File: config.mk
export PLATFORM = asap7
export DESIGN_NAME = drum_pipe
export DESIGN_NICKNAME = d
export VERILOG_FILES = /design/src/rtl/drum_pipe.sv
export SDC_FILE = /design/constraint.sdc
export NUM_CORES = 1
export LEC_CHECK = 0
export ABC_AREA = 1
export BUFFER_PORTS_ARGS = -buffer_cell BUFx2_ASAP7_75t_R
export CAP_MARGIN = 25
export CORE_AREA = 3 3 29.4 29.6
export CORNER = TC
export DETAILED_ROUTE_END_ITERATION = 12
export DIE_AREA = 0 0 32.4 32.6
export GPL_TIMING_DRIVEN = 1
export PLACE_DENSITY = 0.68
export SETUP_SLACK_MARGIN = 10.0
export SLEW_MARGIN = 10
export SYNTH_ARGS = -nofsm -noshare
export SYNTH_HDL_FRONTEND = slang
export SYNTH_SLANG_ARGS = --single-unit
File: constraint.sdc
# times in ps, capacitances in fF
create_clock -name clk -period 800 [get_ports clk]
set_clock_uncertainty 10 [all_clocks]
set_input_delay 160 -clock clk [delete_from_list [all_inputs] [get_ports clk]]
set_output_delay 160 -clock clk [all_outputs]
set_load 5 [all_outputs]
File: src/rtl/drum_pipe.sv
// drum_pipe: 3-stage pipelined signed DRUM / exact multiplier
// with valid/ready handshake and full back-pressure.
module drum_pipe #(
  parameter int K = 6,
  parameter int N = 16,
  parameter int M = 16
) (
  input  logic           clk,
  input  logic           rst_n,
  input  logic           in_valid,
  output logic           in_ready,
  input  logic           in_exact,
  input  logic [N-1:0]   a,
  input  logic [M-1:0]   b,
  output logic           out_valid,
  input  logic           out_ready,
  output logic [N+M-1:0] r,
  output logic           out_exact
);

  localparam int W  = (N > M) ? N : M;
  localparam int SW = $clog2(W + 1);
  localparam int L  = N + M;

  // Shift that puts the leading one at bit K-1.
  // Zero when the value already fits in K bits.
  function automatic logic [SW-1:0] f_sh(
    input logic [W-1:0] x
  );
    logic [SW-1:0] p;
    p = '0;
    for (int i = 0; i < W; i++)
      if (x[i]) p = SW'(i);
    if ((x >> K) == '0) return '0;
    return p - SW'(K - 1);
  endfunction

  // Truncated K-bit mantissa.
  // The lsb is forced high once bits were dropped.
  function automatic logic [K-1:0] f_tr(
    input logic [W-1:0]  x,
    input logic [SW-1:0] sh
  );
    logic [W-1:0] y;
    y = x >> sh;
    if (sh == '0) return y[K-1:0];
    return y[K-1:0] | K'(1);
  endfunction

  logic         w_en;
  logic         r_v1, r_e1, r_s1;
  logic [N-1:0] r_x1;
  logic [M-1:0] r_y1;
  logic         r_v2, r_e2, r_s2;
  logic [N-1:0] r_x2;
  logic [M-1:0] r_y2;
  logic [SW-1:0] r_shx2, r_shy2;
  logic         r_v3, r_e3;
  logic [L-1:0] r_r3;

  logic [W-1:0]  w_xz, w_yz;
  logic [SW-1:0] w_shx, w_shy;
  logic [K-1:0]  w_tx, w_ty;

  logic [2*K-1:0]       w_tt;
  logic [SW:0]          w_sh;
  logic [L-1:0]         w_p;
  logic signed [L-1:0]  w_ea, w_eb, w_ex;
  logic [L-1:0]         w_res;

  assign w_en      = !r_v3 | out_ready;
  assign in_ready  = w_en;
  assign out_valid = r_v3;
  assign out_exact = r_e3;
  assign r         = r_r3;

  // Stage 1: sign and one's-complement magnitude
  always_ff @(posedge clk or negedge rst_n) begin
    if (!rst_n) begin
      r_v1 <= 1'b0;
      r_e1 <= 1'b0;
      r_s1 <= 1'b0;
      r_x1 <= '0;
      r_y1 <= '0;
    end else if (w_en) begin
      r_v1 <= in_valid;
      r_e1 <= in_exact;
      r_s1 <= a[N-1] ^ b[M-1];
      r_x1 <= (!in_exact && a[N-1]) ? ~a : a;
      r_y1 <= (!in_exact && b[M-1]) ? ~b : b;
    end
  end

  assign w_xz  = W'(r_x1);
  assign w_yz  = W'(r_y1);
  assign w_shx = f_sh(w_xz);
  assign w_shy = f_sh(w_yz);
  assign w_tx  = f_tr(w_xz, w_shx);
  assign w_ty  = f_tr(w_yz, w_shy);

  // Stage 2: DRUM truncation, exact beats pass through
  always_ff @(posedge clk or negedge rst_n) begin
    if (!rst_n) begin
      r_v2   <= 1'b0;
      r_e2   <= 1'b0;
      r_s2   <= 1'b0;
      r_x2   <= '0;
      r_y2   <= '0;
      r_shx2 <= '0;
      r_shy2 <= '0;
    end else if (w_en) begin
      r_v2   <= r_v1;
      r_e2   <= r_e1;
      r_s2   <= r_s1;
      r_x2   <= r_e1 ? r_x1 : N'(w_tx);
      r_y2   <= r_e1 ? r_y1 : M'(w_ty);
      r_shx2 <= r_e1 ? '0 : w_shx;
      r_shy2 <= r_e1 ? '0 : w_shy;
    end
  end

  assign w_tt  = (2*K)'(r_x2[K-1:0])
               * (2*K)'(r_y2[K-1:0]);
  assign w_sh  = {1'b0, r_shx2} + {1'b0, r_shy2};
  assign w_p   = L'(w_tt) << w_sh;
  assign w_ea  = L'($signed(r_x2));
  assign w_eb  = L'($signed(r_y2));
  assign w_ex  = w_ea * w_eb;
  assign w_res = r_e2 ? w_ex
               : (r_s2 ? ~w_p : w_p);

  // Stage 3: multiply, restore sign, hold under stall
  always_ff @(posedge clk or negedge rst_n) begin
    if (!rst_n) begin
      r_v3 <= 1'b0;
      r_e3 <= 1'b0;
      r_r3 <= '0;
    end else if (w_en) begin
      r_v3 <= r_v2;
      r_e3 <= r_e2;
      r_r3 <= w_res;
    end
  end

endmodule

; Word level (Yosys, flattened, before mapping)
; Cells that the tools add are included.
[totals]
wordCells = 86
mem_bits_ro = 0
latchBits = 0
regBits = 114
n_memories = 0
ram_bits = 0
[op_classes]
bitwise_logic = 5
mux = 50
n_shift = 3
eq_ne = 0
order_cmp = 0
n_addsub = 3
div = 0
n_reduce_logical = 8
n_mul = 2
[ops]
columns = operator, count
row1 = $mux W5, 32
row2 = $mux W16, 4
row3 = $mux W32, 2
row4 = $logic_not A16 Y1, 2
row5 = $mul A16 B16 Y32, 1
row6 = $not A16 Y16, 2
row7 = $not A32 Y32, 1
row8 = $shl A12 B6 Y32, 1
row9 = $shr A16 B5 Y6, 2
row10 = $mux W6, 4
row11 = $mul A6 B6 Y12, 1
row12 = $logic_not A5 Y1, 2
row13 = $sub A5 B3 Y5 const B, 2
row14 = $add A5 B5 Y6, 1
row15 = $mux W1, 6
row16 = $mux W2, 2
row17 = $logic_and A1 B1 Y1, 2
row18 = $logic_not A1 Y1, 2
row19 = $or A1 B1 Y1, 1
row20 = $xor A1 B1 Y1, 1

; Longest topological paths before layout
[depth]
word_depth = 21
depth_mapped = 29
depth_no_buf = 28

; Worst setup path before layout
; OpenSTA, ideal clock, no wires.
[synth_path]
kind = register to register
start = register r_x2[3]
end = register r_r3[26], in the netlist r[26]
synth_period_minus_slack_ps = 886.2
path_stages_with_launch = 27
path_buffers = 2
path_slack_ps = -86.2
arrival_time_ps = 854.1
path_cell_list = DFFASRHQNx1 BUFx3 BUFx2 INVx1 NAND2x1 FAx1 FAx1 NOR2x1 FAx1 INVx1 FAx1 INVx1 FAx1 OR2x2 NAND2x1 OA211x2 AOI21x1 AOI21x1 OR2x2 AOI22x1 AO21x1 AOI21x1 OAI21x1 AOI21x1 XOR2x2 AO21x1 AOI21x1
[synth_via]
elab_chain_cells = 5
[synth_rtl]
columns = element, line_no
row1 = start: declaration, 55  ; logic [N-1:0] r_x2;
row2 = start signal: assignment, 115  ; r_x2 <= r_e1 ? r_x1 : N'(w_tx);
row3 = $mul A6 B6 Y12, 123  ; * (2*K)'(r_y2[K-1:0]);
row4 = $shl A12 B6 Y32, 125  ; assign w_p = L'(w_tt) << w_sh;
row5 = $not A32 Y32, 130  ; : (r_s2 ? ~w_p : w_p);
row6 = $mux W32, 130
row7 = $mux W32 *, 129  ; assign w_res = r_e2 ? w_ex
row8 = end signal: assignment, 141  ; r_r3 <= w_res;
row9 = end: declaration, 59  ; logic [L-1:0] r_r3;
; Every way passes the cells marked *; elsewhere a longest branch is shown, timed or not.
; A chain may end at the register's enable or synchronous reset.

; Worst setup path in the final report
[layout_path]
start = register r_x2[3]
end = register r_r3[28], in the netlist r[28]
; Same word-level chain as after synthesis.

==> impl_metrics.tcl <==
set metrics [dict create \
    status "complete, but fails checks" \
    failed_checks "negative setup slack" \
    insertion_delay_ps 63 \
    ctsLongestPathBuffers 2 \
    grt_start_max_net_pins 111 \
    dp_slack_ps -42.9 \
    cts_tree "built" \
    first_iter_violations 525 \
    track_usage_pct 7.12 \
    die_h_um 32.6 \
    dieArea_um2 1060 \
    final-hold-violation-count 0 \
    port_buffers 71 \
    fin_util_pct 45.1 \
    ys.warnings.count 1 \
    ys_ff_latch 112 \
    vias 20000 \
    ios 72 \
    period_share_pct 103 \
    grt_pass1_wl_mm 9.99 \
    viasPerCell 6.60 \
    synth_top_area_cell "FAx1" \
    ys.flop_type "DFFASRHQNx1" \
    htreeDepth 3 \
    numCtsBuffers 9 \
    drv_cap 0 \
    synth.most_common_cell "INVx1" \
    worstPathArrival_ps 858 \
    die_w_um 32.4 \
    gp_congestion 0.603 \
    drcViolationCount 0 \
    max_freq_mhz 1210 \
    cts_root_buffer "BUFx8" \
    crit_type "register to register" \
    antenna_cells 0 \
    dp_hpwl_mm 5.28 \
    synth_comb_area_leader "simple AND/OR/NAND/NOR gates" \
    setup_viol 11 \
    ys_seq_area_share_pct 15.4 \
    synth_fa_ha_area_share_pct 18.6 \
    grt_overflow_total 0 \
    clkTransAtPathRegs_ps 26 \
    path_max_fanout 6 \
    syn_area_um2 277 \
    ff2ff_setup_slack_ps -27 \
    setup_ws_ps -26.7 \
    rows 97 \
    synth_cell_types 44 \
    ctsHoldBuffers 0 \
    synth_compound_area_share_pct 19.6 \
    yosys.area_share.simple_pct 22.7 \
    grt_pass1_vias 19200 \
    area_delta_synth_final_pct 12.5 \
    grt_setup_unrepaired "true" \
    crit_path_end_kind "register" \
    layout_min_cycle_time_ps 827 \
    drive_gt1_share_pct 27.6 \
    final_max_slew_viol_count 0 \
    start_util_pct 40.1 \
    cp-start-kind "register" \
    coreArea_um2 690 \
    min_path_type "register to register" \
    synthXorXnorAreaFrac_pct 10.7 \
    async_reset_ff_share_pct 100 \
    antenna_left 0 \
    wl_per_cell_um 2.02 \
    firstDrtPassIters 4 \
    cts_sinks 112 \
    synth_cells 2471 \
    slew_headroom_pct 17.7 \
    fin_hold_ws_ps 46.6 \
    wirelength_mm 6.12 \
    ys_top_cells_by_area "FAx1, DFFASRHQNx1, NOR2x1, INVx1, XOR2x2" \
    synth_top_area_share_pct 18.4 \
    tightest_slew_ps 263 \
    avgSynthCellArea_um2 0.112 \
    synth_commonest_cells "INVx1, NOR2x1, FAx1" \
    worst_ep_required_time_ps 831 \
    nets 3069 \
]
## layer usage
metal	global-route usage [%]	routed length [um]	vias up
M7	0	0	-
M6	0	0	0
M5	0.830	88	0
M4	1.86	704	72
M3	15.0	3160	1205
M2	16.7	2170	11300
M1	-	-	7431
## placed cells by master (no fill, tap or decap), drive strengths merged, types with 5 or more instances in the layout
| cell | instances |
|---|---|
| AND2 | 167 |
| AND3 | 33 |
| AO21 | 172 |
| AO22 | 5 |
| AO221 | 7 |
| AO32 | 48 |
| AOI21 | 127 |
| AOI22 | 8 |
| BUF | 325 |
| DFFASRHQN | 112 |
| FA | 249 |
| INV | 601 |
| NAND2 | 94 |
| NAND3 | 8 |
| NOR2 | 363 |
| OA21 | 27 |
| OA211 | 9 |
| OAI21 | 91 |
| OAI22 | 6 |
| OR2 | 8 |
| OR3 | 14 |
| TIEHI | 112 |
| XNOR2 | 52 |
| XOR2 | 132 |
## path summary, 6_finish.rpt
path                               from       to  depth (start not counted)
max in group asynchronous         rst_n    r[29]                          2
worst min register to register     r[5]     r[5]                          1
min in group asynchronous         rst_n  r_y1[0]                          1
worst max-delay path            r_x2[3]    r[28]                         26
worst min-delay path               r[5]     r[5]                          1
worst max register to register  r_x2[3]    r[28]                         26
## critical path, cell delays in order (launching register included)
cell and delay [ps]:
DFFASRHQNx1 70, BUFx3 28, BUFx6f 19, INVx8 10, NAND2x2 12, FAx1 60, FAx1 66, BUFx3 28
NOR2x2 12, FAx1 40, INVx1 19, FAx1 44, INVx1 19, FAx1 59, OR2x2 38, OA211x2 40
AOI21x1 20, AOI21x1 16, OR2x2 26, AOI22x1 16, AO21x1 29, AOI21x1 23, OR3x1 35, NAND2x1 15
OAI21x1 11, AO21x1 28, AOI21x1 11
## layout make-up
class	count	area (um2)
multi-input combinational	1637	199
tie	112	4.90
inverter	596	26.5
clock buffer	10	1.65
clock inverter	6	0.846
sequential	112	42.5
timing repair buffer	315	29.2
fill	3430	379
tap	243	7.09
## per-stage QoR
step                std cells  TNS (ps)  cell area, um2
floorplan                2582     -48.6             283
global placement         2964      -234             303
detailed placement       2964      -322             303
CTS                      3021      -170             310
global route             3031      -830             311
finish                   3031      -173             311
## cells by family (layout without fill, tap and decap cells)
| family | Yosys count | after routing |
|---|---|---|
| AO/OA/AOI/OAI | 503 | 503 |
| XOR/XNOR | 184 | 184 |
| adder cells (fa/ha/maj) | 253 | 253 |
| buffers and inverters | 721 | 927 |
| flip-flops | 112 | 112 |
| other | 1 | 112 |
| AND/OR/NAND/NOR | 697 | 697 |
## sequential cells by signal, summed over array words and instances (netlist names)
name       cells
out_valid      1
r_x2          16
r_x1          16
r             32
r_e2           1
r_v1           1
r_shx2         4
r_y1          16
r_e1           1
r_s2           1
r_v2           1
r_y2          16
r_s1           1
out_exact      1
r_shy2         4
## repair_timing
item                                    4_1_cts  5_1_grt
resized for setup                            13        5
setup buffers                                41       11
pin swaps                                    68       32
endpoints found under the setup margin       16       23
hold endpoints to repair                      0        0
Power is not shown: default switching activity piles up to over one toggle a cycle in this logic, so the estimate is an artifact.
